--- src/rtl/rks_tape_player.sv ---
// Cassette-side tape transmitter: streams pilot, sync byte and payload from
// memory as a Manchester-encoded level on tape_out for the PPI tape input.
//
//  state   | meaning
//  --------+--------------------------------------------------------------
//  S_IDLE  | waiting for start; tape_out low
//  S_PILOT | sending PILOT_LEN bytes of 8'h00
//  S_SYNC  | sending SYNC_BYTE once; fetch of payload byte 0 in flight
//  S_DATA  | sending payload bytes 0..length-1; next byte prefetched
//  S_TAIL  | holding tape_out low for one bit time, then done
module rks_tape_player #(
    parameter int         HALF_PERIOD = 320,
    parameter int         PILOT_LEN   = 256,
    parameter logic [7:0] SYNC_BYTE   = 8'hE6,
    parameter int         ADDR_W      = 16
) (
    input  logic              clk_sys,
    input  logic              reset,
    input  logic              ce_tape,
    input  logic              start,
    input  logic              stop,
    input  logic [ADDR_W-1:0] length,
    output logic              rd_req,
    output logic [ADDR_W-1:0] rd_addr,
    input  logic [7:0]        rd_data,
    input  logic              rd_ack,
    output logic              tape_out,
    output logic              busy,
    output logic              done
);

    localparam int HW = (HALF_PERIOD > 1) ? $clog2(HALF_PERIOD) : 1;
    localparam int PW = (PILOT_LEN > 1) ? $clog2(PILOT_LEN) : 1;
    localparam logic [HW-1:0] HP_TC    = HW'(HALF_PERIOD - 1);
    localparam logic [PW-1:0] PILOT_TC = PW'(PILOT_LEN - 1);

    typedef enum logic [2:0] {
        S_IDLE,
        S_PILOT,
        S_SYNC,
        S_DATA,
        S_TAIL
    } state_t;

    state_t            state;
    logic [HW-1:0]     hcnt;
    logic              second_half;
    logic [2:0]        bit_idx;
    logic [7:0]        shreg;
    logic [PW-1:0]     pilot_cnt;
    logic [ADDR_W-1:0] len_q;
    logic [ADDR_W-1:0] data_idx;
    logic [7:0]        buf_q;
    logic              buf_valid;
    logic              stall;

    logic [ADDR_W-1:0] nxt_idx;
    logic [ADDR_W-1:0] nxt_fetch;
    logic              last_byte;
    logic [2:0]        bit_dn;

    // Index of the payload byte that follows the current one, the address to
    // prefetch after it, and whether the current byte is the last to send.
    always_comb begin
        nxt_idx   = (state == S_SYNC) ? '0 : data_idx + ADDR_W'(1);
        nxt_fetch = nxt_idx + ADDR_W'(1);
        last_byte = (state == S_SYNC) ? (len_q == '0)
                                      : (data_idx == len_q - ADDR_W'(1));
        bit_dn    = bit_idx - 3'd1;
    end

    // Sequencer, bit timer, byte shifter and fetch handshake.
    always_ff @(posedge clk_sys) begin
        done <= 1'b0;
        if (reset) begin
            state       <= S_IDLE;
            tape_out    <= 1'b0;
            rd_req      <= 1'b0;
            rd_addr     <= '0;
            busy        <= 1'b0;
            hcnt        <= '0;
            second_half <= 1'b0;
            bit_idx     <= '0;
            shreg       <= '0;
            pilot_cnt   <= '0;
            len_q       <= '0;
            data_idx    <= '0;
            buf_q       <= '0;
            buf_valid   <= 1'b0;
            stall       <= 1'b0;
        end else if (stop && state != S_IDLE) begin
            // Abort: any fetch in flight is dropped and no done pulse is given.
            state     <= S_IDLE;
            tape_out  <= 1'b0;
            rd_req    <= 1'b0;
            busy      <= 1'b0;
            buf_valid <= 1'b0;
            stall     <= 1'b0;
        end else begin
            if (rd_req && rd_ack) begin
                buf_q     <= rd_data;
                buf_valid <= 1'b1;
                rd_req    <= 1'b0;
            end

            case (state)
                S_IDLE: begin
                    if (start && !stop) begin
                        len_q       <= length;
                        busy        <= 1'b1;
                        state       <= S_PILOT;
                        pilot_cnt   <= '0;
                        buf_valid   <= 1'b0;
                        stall       <= 1'b0;
                        shreg       <= 8'h00;
                        bit_idx     <= 3'd7;
                        second_half <= 1'b0;
                        hcnt        <= HP_TC;
                        tape_out    <= 1'b1;
                    end
                end

                S_PILOT, S_SYNC, S_DATA: begin
                    if (stall) begin
                        // Level and timer stay frozen until the byte arrives;
                        // it then starts with a fresh half-period.
                        if (buf_valid) begin
                            stall       <= 1'b0;
                            state       <= S_DATA;
                            data_idx    <= nxt_idx;
                            buf_valid   <= 1'b0;
                            shreg       <= buf_q;
                            bit_idx     <= 3'd7;
                            second_half <= 1'b0;
                            hcnt        <= HP_TC;
                            tape_out    <= ~buf_q[7];
                            if (nxt_fetch < len_q) begin
                                rd_req  <= 1'b1;
                                rd_addr <= nxt_fetch;
                            end
                        end
                    end else if (ce_tape) begin
                        if (hcnt != '0) begin
                            hcnt <= hcnt - HW'(1);
                        end else if (!second_half) begin
                            second_half <= 1'b1;
                            hcnt        <= HP_TC;
                            tape_out    <= shreg[bit_idx];
                        end else if (bit_idx != 3'd0) begin
                            bit_idx     <= bit_dn;
                            second_half <= 1'b0;
                            hcnt        <= HP_TC;
                            tape_out    <= ~shreg[bit_dn];
                        end else if (state == S_PILOT) begin
                            bit_idx     <= 3'd7;
                            second_half <= 1'b0;
                            hcnt        <= HP_TC;
                            if (pilot_cnt == PILOT_TC) begin
                                pilot_cnt <= '0;
                                state     <= S_SYNC;
                                shreg     <= SYNC_BYTE;
                                tape_out  <= ~SYNC_BYTE[7];
                                if (len_q != '0) begin
                                    rd_req  <= 1'b1;
                                    rd_addr <= '0;
                                end
                            end else begin
                                pilot_cnt <= pilot_cnt + PW'(1);
                                shreg     <= 8'h00;
                                tape_out  <= 1'b1;
                            end
                        end else if (last_byte) begin
                            state       <= S_TAIL;
                            tape_out    <= 1'b0;
                            second_half <= 1'b0;
                            hcnt        <= HP_TC;
                        end else if (buf_valid) begin
                            state       <= S_DATA;
                            data_idx    <= nxt_idx;
                            buf_valid   <= 1'b0;
                            shreg       <= buf_q;
                            bit_idx     <= 3'd7;
                            second_half <= 1'b0;
                            hcnt        <= HP_TC;
                            tape_out    <= ~buf_q[7];
                            if (nxt_fetch < len_q) begin
                                rd_req  <= 1'b1;
                                rd_addr <= nxt_fetch;
                            end
                        end else begin
                            stall <= 1'b1;
                        end
                    end
                end

                S_TAIL: begin
                    if (ce_tape) begin
                        if (hcnt != '0) begin
                            hcnt <= hcnt - HW'(1);
                        end else if (!second_half) begin
                            second_half <= 1'b1;
                            hcnt        <= HP_TC;
                        end else begin
                            done  <= 1'b1;
                            busy  <= 1'b0;
                            state <= S_IDLE;
                        end
                    end
                end

                default: begin
                    state    <= S_IDLE;
                    tape_out <= 1'b0;
                    rd_req   <= 1'b0;
                    busy     <= 1'b0;
                end
            endcase
        end
    end

endmodule
--- config.mk ---
export PLATFORM = ihp-sg13g2
export DESIGN_NAME = rks_tape_player
export DESIGN_NICKNAME = d
export VERILOG_FILES = /design/src/rtl/rks_tape_player.sv
export SDC_FILE = /design/constraint.sdc
export NUM_CORES = 1
export LEC_CHECK = 0
export ABC_CLOCK_PERIOD_IN_PS = 2200
export BUFFER_PORTS_ARGS = -buffer_cell sg13g2_buf_4
export CORE_MARGIN = 22
export CORE_UTILIZATION = 57
export CTS_BUF_LIST = sg13g2_buf_2
export DETAILED_ROUTE_END_ITERATION = 8
export HOLD_SLACK_MARGIN = 0.06
export MAX_ROUTING_LAYER = Metal4
export PLACE_DENSITY = 0.83
export SLEW_MARGIN = 25
export SYNTH_ARGS = -nofsm -noshare
export SYNTH_HDL_FRONTEND = slang
export SYNTH_SLANG_ARGS = --single-unit
export TNS_END_PERCENT = 50
--- constraint.sdc ---
create_clock -name clk_sys -period 2.2 [get_ports clk_sys]
set_input_delay 0.33 -clock clk_sys [delete_from_list [all_inputs] [get_ports clk_sys]]
set_output_delay 0.33 -clock clk_sys [all_outputs]
set_load 0.02 [all_outputs]
==> results of run 1 <==
-- worst max-delay path by stage --
stage | slack, ns | start | end | cells after the start
6_report | -0.15 | data_idx[7] | rd_addr[14] | 14
5_1_grt | -0.23 | data_idx[0] | rd_addr[10] | 13
4_1_cts | -0.0004 | data_idx[0] | rd_addr[14] | 13
3_5_place_dp | -0.14 | data_idx[4] | rd_addr[4] | 14
3_3_place_gp | -0.01 | data_idx[3] | rd_addr[5] | 14
2_1_floorplan | 0.04 | data_idx[2] | rd_addr[10] | 16
-- sequential cells by signal, indices dropped and copies added, names as in the netlist --
name and cells:
rd_addr 16, second_half 1, state 3, data_idx 16
buf_q 8, tape_out 1, hcnt 9, len_q 16
stall 1, pilot_cnt 8, shreg 8, bit_idx 3
rd_req 1, buf_valid 1, done 1, busy 1
-- repair_timing --
action	in CTS	in global routing
pin swaps	20	37
hold buffers	0	0
setup endpoints to repair	32	51
resized for setup	15	32
setup buffers	17	17
-- area by class of cell --
| cell class | instances | share of cell area [%] |
|---|---|---|
| sequential | 94 | 29.91 |
| timing repair buffer | 241 | 15.80 |
| inverter | 33 | 1.177 |
| tie | 94 | 4.426 |
| clock inverter | 2 | 0.07062 |
| multi-input combinational | 724 | 47.62 |
| clock buffer | 17 | 1.000 |
-- power by group through the flow --
stage / logic (mW) / registers (mW) / clock network, mW
after floorplan: 0.946 / 2.50 / 0
after global placement: 1.20 / 2.55 / 0
after detailed placement: 1.22 / 2.56 / 0
after CTS: 1.24 / 2.50 / 0.554
after global routing: 1.41 / 2.51 / 0.617
final: 1.29 / 2.51 / 0.538
-- per-layer routing --
| metal | up-vias | track usage, % |
|---|---|---|
| Metal5 | - | - |
| Metal4 | 0 | 0.1501 |
| Metal3 | 336 | 16.53 |
| Metal2 | 3448 | 22.56 |
| Metal1 | 3828 | - |
-- cells by family after synthesis --
group	Yosys count	synth area share (%)
mux	27	4.035
buf+inv	138	9.314
compound gates	252	19.34
other cells	1	0.05527
flops	94	35.07
xor+xnor	24	2.653
simple gates	421	29.53
-- worst reg2reg max path, delay by kind of cell, from the launching register on --
kind / cells / stage delay (ns)
AOI/OAI and AO/OA: 2 / 0.32
DFF: 1 / 0.21
buffers and inverters: 4 / 0.51
and+or+nand+nor: 6 / 0.91
muxes: 2 / 0.29
-- Yosys cell counts (all sizes together) --
master	number	share of area, %
a21o	18	1.7
a21oi	101	7.1
a221oi	26	2.9
a22oi	17	1.4
and2	32	2.2
and3	17	1.6
and4	11	1.2
buf	105	7.9
dfrbpq	94	35
inv	33	1.4
mux2	25	3.5
mux4	2	0.58
nand2	102	5.7
nand2b	14	0.97
nand3	35	2.4
nand3b	11	1.1
nand4	28	2.3
nor2	73	4.2
nor2b	20	1.4
nor3	35	2.6
nor4	14	1.5
o21ai	90	6.2
or2	18	1.2
or3	7	0.68
or4	4	0.44
tiehi	1	0.055
xnor2	18	2.0
xor2	6	0.66
-- metrics by stage --
stage | cells | util, % | area [sq um]
2_1_floorplan | 1050 | - | 13810
4_1_cts | 1194 | 67.79 | 15160
3_5_place_dp | 1158 | 66.11 | 14780
5_1_grt | 1205 | 68.94 | 15420
3_3_place_gp | 1158 | 66.11 | 14780
6_report | 1205 | 68.94 | 15420
==> key figures, run 1 <==
Worst setup path
  • Crit-path most repeated cell: nand4_1
  • R2R setup slack: -0.15 ns
  • Critical Path RT: 2.43 ns
  • Crit start category: register
  • Worst reg2reg path endpoint: rd_addr[14]
  • Slowest CP cell: dfrbpq_1
  • CP endpoint kind: register
  • Crit Path Class: reg -> reg
  • Crit Path Max Fanout: 5
  • Reg2Reg Launch Point: data_idx[7]
  • CP top delay family: simple AND/OR/NAND/NOR gates
  • CP peak stage delay: 0.21 ns
  • Worst Reg-to-Reg Cells: 14
  • CP Cell Sequence: nand4_1 > buf_2 > nor3_2 > buf_1 > mux2_1 > nand3_1 > nand4_1 > o21ai_1 > o21ai_1 > and4_1 > nand4_1 > buf_8 > buf_2 > mux2_1
  • Buffer and inverter count on the worst path: 4
  • CP Data Arrival Time: 2.58 ns

Logic synthesis
  • Synthesized area: 13,130 sq um
  • Syn Area/Cell: 13.72 sq um
  • Post-Synthesis Cells: 957
  • Synth cell types: 37
  • Yosys warning count: 1
  • Post-synthesis sequential area ratio: 35.07%
  • Synthesis-stage register bit count: 94

Route
  • Vias: 7,612
  • Metal4 wire length: 1768 um
  • First-pass DRT Iterations: 5
  • WL Metal3: 13,430 um
  • Wirelength per Cell: 23.49 um
  • Top routing layer used: Metal4
  • Final antenna-violating net count: 0
  • WL Metal2: 13,110 um
  • Final routed DRC violation total: 0
  • Total routed wirelength: 28,310 um
  • Iter 0 DRT Violations: 523
  • DR vias/cell: 6.317

Power and ir drop
  • Combinational share of power: 29.7%
  • LEAKAGE: 505.0 nW
  • Worst IR Drop VDD: 9.763 mV
  • Sw Share: 28.93%
  • Register share of total power: 57.9%
  • PD cells: 280.9 nW/um^2
  • Clock network fraction of design power: 12.4%
  • Switch Pwr: 1.252 mW
  • Total power: 4.329 mW
  • Internal Pwr Total: 3.077 mW

Cells and area
  • Fillers: 1,142
  • Register area: 4610 sq um
  • Area delta synth->final: 17.40%
  • Commonest non-fill, non-tap cell in the layout: buf_1
  • Antenna fix cells: 0
  • Share of layout cells above drive strength 1: 11.29%
  • Commonest non-fill, non-tap cells in the layout: buf_1, nand2_1, a21oi_1, tiehi, dfrbpq_1
  • Nets: 1,235
  • Area of the multi-input gates: 7341 sq um

STA
  • Final hold slack: 0.1291 ns
  • Worst slew pin tran: 0.2844 ns
  • Final Setup Violations: 16
  • RSZ-0062 raised after global routing: true
  • PnR worst setup slack: -0.1510 ns
  • Max transition margin: 88.66%
  • Tmin final: 2.351 ns
  • Max-fanout violation count: 1
  • Setup TNS after final layout: -2.116 ns
  • Max Fclk: 0.4253 GHz
  • Skew final: 0.01864 ns
  • Pins Over Slew Limit: 0
  • Final Hold Vio Count: 0
  • Final period util: 106.9%

Clocking
  • CTS tree: built
  • Cts bufs inserted: 17
  • TritonCTS Sinks: 94
  • Maximum root-to-sink buffer count: 2
  • Clock root cell: buf_2
  • Clock H-tree levels: 4
  • Clk pin slew, worst setup/hold paths: 0.09 ns
  • Worst-Skew Late Latency: 0.36 ns

Floorplanning
  • Rows: 39
  • Die Y: 195.8 um
  • Initial core utilization: 58.72%
  • Core ar.: 22,360 sq um
  • Area of the die: 38,330 sq um
  • I/O pin count: 50
  • Tap Cells: 0
  • Die width: 195.8 um

Outcome
  • Violated checks: max-fanout violations, negative setup slack
  • Status: complete, but fails checks

Place
  • Port Buffers: 49
  • Post-DP HPWL: 21,900 um
  • Pre-CTS setup slack: -0.1402 ns
  • RePlAce Congestion: 0.6542

GRT
  • Vias in the first global route: 7,486
  • Largest net degree at the start of global routing: 17
  • First-pass GRT wire length: 44,590 um
  • Total gr overflow: 0
  • Total track usage: 13.39%
  • Initial antenna violation count: 0

Hold path
  • WHS Path Cells: 3
  • Hold Startpoint: length[5]
  • Hold path endpoint: len_q[5]
  • Hold WC Path Type: in -> reg

Flow run
  • Max-Cap Viols: 0
(Power assumes the default switching activity.)
==> inputs of run 2 (changes only) <==
--- a/config.mk
+++ b/config.mk
@@ -14,6 +14,7 @@
 export HOLD_SLACK_MARGIN = 0.06
 export MAX_ROUTING_LAYER = Metal4
 export PLACE_DENSITY = 0.83
+export SKIP_CTS_REPAIR_TIMING = 1
 export SLEW_MARGIN = 25
 export SYNTH_ARGS = -nofsm -noshare
 export SYNTH_HDL_FRONTEND = slang
==> run 2 against run 1 <==
Effect of this change: the run still ends with max-fanout violations, negative setup slack unresolved; non-clock buffer count is 5 lower; first-iteration DRC count is 0.19% lower; wire length is 1.7% lower; design area is 0.84% lower; power is 0.28% lower; fmax is 3.1% higher; critical endpoint unchanged.
==> key figures, run 2 (same netlist as run 1, synthesis figures left out) <==
Clocking
  • Clock root cell: buf_2
  • Worst-Skew Late Latency: 0.36 ns (about the same)
  • Clock H-tree levels: 4 (unchanged)
  • Maximum root-to-sink buffer count: 2 (unchanged)
  • TritonCTS Sinks: 94 (unchanged)
  • Cts bufs inserted: 17 (unchanged)
  • CTS tree: built
  • Clk pin slew, worst setup/hold paths: 0.08 ns (about the same)

Floorplanning
  • Initial core utilization: 58.72% (unchanged)
  • I/O pin count: 50 (unchanged)
  • Die width: 195.8 um (unchanged)
  • Tap Cells: 0 (unchanged)
  • Rows: 39 (unchanged)
  • Core ar.: 22,360 sq um (unchanged)
  • Area of the die: 38,330 sq um (unchanged)
  • Die Y: 195.8 um (unchanged)

Cells and area
  • Share of layout cells above drive strength 1: 11.25% (-0.036 points)
  • Regs by FF count: data_idx (16), len_q (16), rd_addr (16)
  • Antenna fix cells: 0 (unchanged)
  • Area delta synth->final: 16.42%
  • Finished Layout Cells: 1,200 (-0.41%)
  • Post-layout util: 68.36% (-0.58 points)
  • Commonest non-fill, non-tap cell in the layout: buf_1
  • Nets: 1,230 (-0.40%)
  • Commonest non-fill, non-tap cells in the layout: buf_1, nand2_1, a21oi_1, tiehi, dfrbpq_1
  • Fillers: 1,153 (+0.96%)

STA
  • Worst slew pin tran: 0.2874 ns (+0.002949 ns)
  • Pins Over Slew Limit: 0 (unchanged)
  • Setup TNS after final layout: -1.048 ns (+1.068 ns)
  • RSZ-0062 raised after global routing: true
  • Max transition margin: 88.54% (-0.12 points)
  • Max-fanout violation count: 1 (unchanged)
  • Skew final: 0.01892 ns (+0.0002745 ns)
  • Max Fclk: 0.4386 GHz (+3.1%)
  • Final Hold Vio Count: 0 (unchanged)
  • Final period util: 103.6% (-3.2 points)
  • PnR worst setup slack: -0.08020 ns (+0.07083 ns)
  • Tmin final: 2.280 ns (-0.07083 ns)
  • Final Setup Violations: 16 (unchanged)

Flow run
  • Max-Cap Viols: 0 (unchanged)

Place
  • Post-DP HPWL: 21,900 um (unchanged)
  • Placed insts: 1,158 (unchanged)
  • Port Buffers: 49 (unchanged)
  • RePlAce Congestion: 0.6542 (unchanged)

Worst setup path
  • Crit Path Max Fanout: 7 (+2)
  • CP endpoint kind: register
  • CP Launch Point: data_idx[7]
  • Critical Path RT: 2.44 ns (about the same)
  • Crit start category: register
  • CP Data Arrival Time: 2.52 ns (-0.06 ns)
  • Worst reg2reg path endpoint: rd_addr[14]
  • Worst Reg-to-Reg Cells: 14 (unchanged)
  • Crit Path Class: reg -> reg
  • End point of the critical path: rd_addr[14]
  • Reg2Reg Launch Point: data_idx[7]
  • R2R setup slack: -0.08 ns (+0.07 ns)

Route
  • WL Metal2: 12,900 um (-1.6%)
  • Vias: 7,524 (-1.2%)
  • Wirelength per Cell: 23.20 um (-1.2%)
  • WL Metal3: 13,260 um (-1.3%)
  • Final antenna-violating net count: 0 (unchanged)
  • First-pass DRT Iterations: 7 (+2)
  • Total routed wirelength: 27,840 um (-1.7%)
  • Final routed DRC violation total: 0 (unchanged)
  • DR vias/cell: 6.270 (-0.74%)
  • Iter 0 DRT Violations: 522 (-0.19%)
  • Metal4 wire length: 1678 um (-5.1%)

GRT
  • Total gr overflow: 0 (unchanged)
  • First-pass GRT wire length: 43,660 um (-2.1%)
  • Initial antenna violation count: 0 (unchanged)
  • Vias in the first global route: 7,394 (-1.2%)
  • Largest net degree at the start of global routing: 17 (unchanged)
  • Total track usage: 13.10% (-0.29 points)

Outcome
  • Violated checks: max-fanout violations, negative setup slack
  • Status: complete, but fails checks

Power and ir drop
  • PD cells: 282.4 nW/um^2 (+0.56%)
  • LEAKAGE: 509.3 nW (+0.84%)
  • Worst IR Drop VDD: 9.768 mV (about the same)

Hold path
  • WHS Path Cells: 3 (unchanged)
  • Hold WC Path Type: in -> reg
[run 2: changes by cell type in the layout (fill, tap and decap cells not counted)]
cell / delta
nor4_1: +1
nand2_1: -1
nor2_1: -1
buf_16: -1
buf_4: -1
buf_8: -3
buf_1: -3
nor2_2: +1
nand2_2: +1
buf_2: +3
nor4_2: -1
[run 2: worst min-delay path by stage]
stage / from / endpoint / slack (ns)
3_3_place_gp: buf_q[3] / buf_q[3] / 0.29
4_1_cts: length[10] / len_q[10] / 0.11
2_1_floorplan: buf_q[0] / buf_q[0] / 0.28
5_1_grt: length[8] / len_q[8] / 0.08
3_5_place_dp: buf_q[3] / buf_q[3] / 0.29
6_report: length[5] / len_q[5] / 0.13
[run 2: metrics by stage]
stage / worst slack [ns] / hold WS [ns] / instance area, sq um / power, mW
2_1_floorplan: 0.04363 / 0.2766 / 13810 / 3.450
4_1_cts: -0.1790 / 0.1147 / 14950 / 4.279
5_1_grt: -0.2180 / 0.07562 / 15290 / 4.521
3_5_place_dp: -0.1402 / 0.2913 / 14780 / 3.771
3_3_place_gp: -0.01226 / 0.2895 / 14780 / 3.749
6_report: -0.08020 / 0.1314 / 15290 / 4.317
[run 2: critical path: stages (launching register included)]
cell and delay (ns):
dfrbpq_1 0.21, nand4_1 0.19, buf_2 0.16, nor3_2 0.15, a221oi_1 0.12, a221oi_1 0.23
nand4_1 0.15, buf_2 0.13, and4_1 0.10, o21ai_1 0.06, and4_1 0.17, nand4_1 0.17
buf_8 0.14, buf_2 0.08, mux2_1 0.13
[run 2: cell type report]
type	instances	area [sq um]	share of cell area, %
repair buffers	236	2310	15.11
flip-flops and latches	94	4610	30.16
inverters	33	181.4	1.187
tie cells	94	682.2	4.463
clock buffers	17	154.2	1.009
clock inverters	2	10.89	0.07122
multi-input cells	724	7337	48.00
[run 2: layer usage]
metal / global-route usage [%] / vias to the layer above / part of all wire [%]
Metal1: - / 3818 / -
Metal2: 21.79 / 3384 / 46
Metal3: 16.38 / 322 / 48
Metal4: 0.1386 / 0 / 6.0
Metal5: - / - / 0
[run 2: power by group]
part           switching [mW]  total (mW)  internal, mW
registers              0.0804        2.51          2.42
logic                   0.781        1.28         0.496
clock network           0.380       0.535         0.154
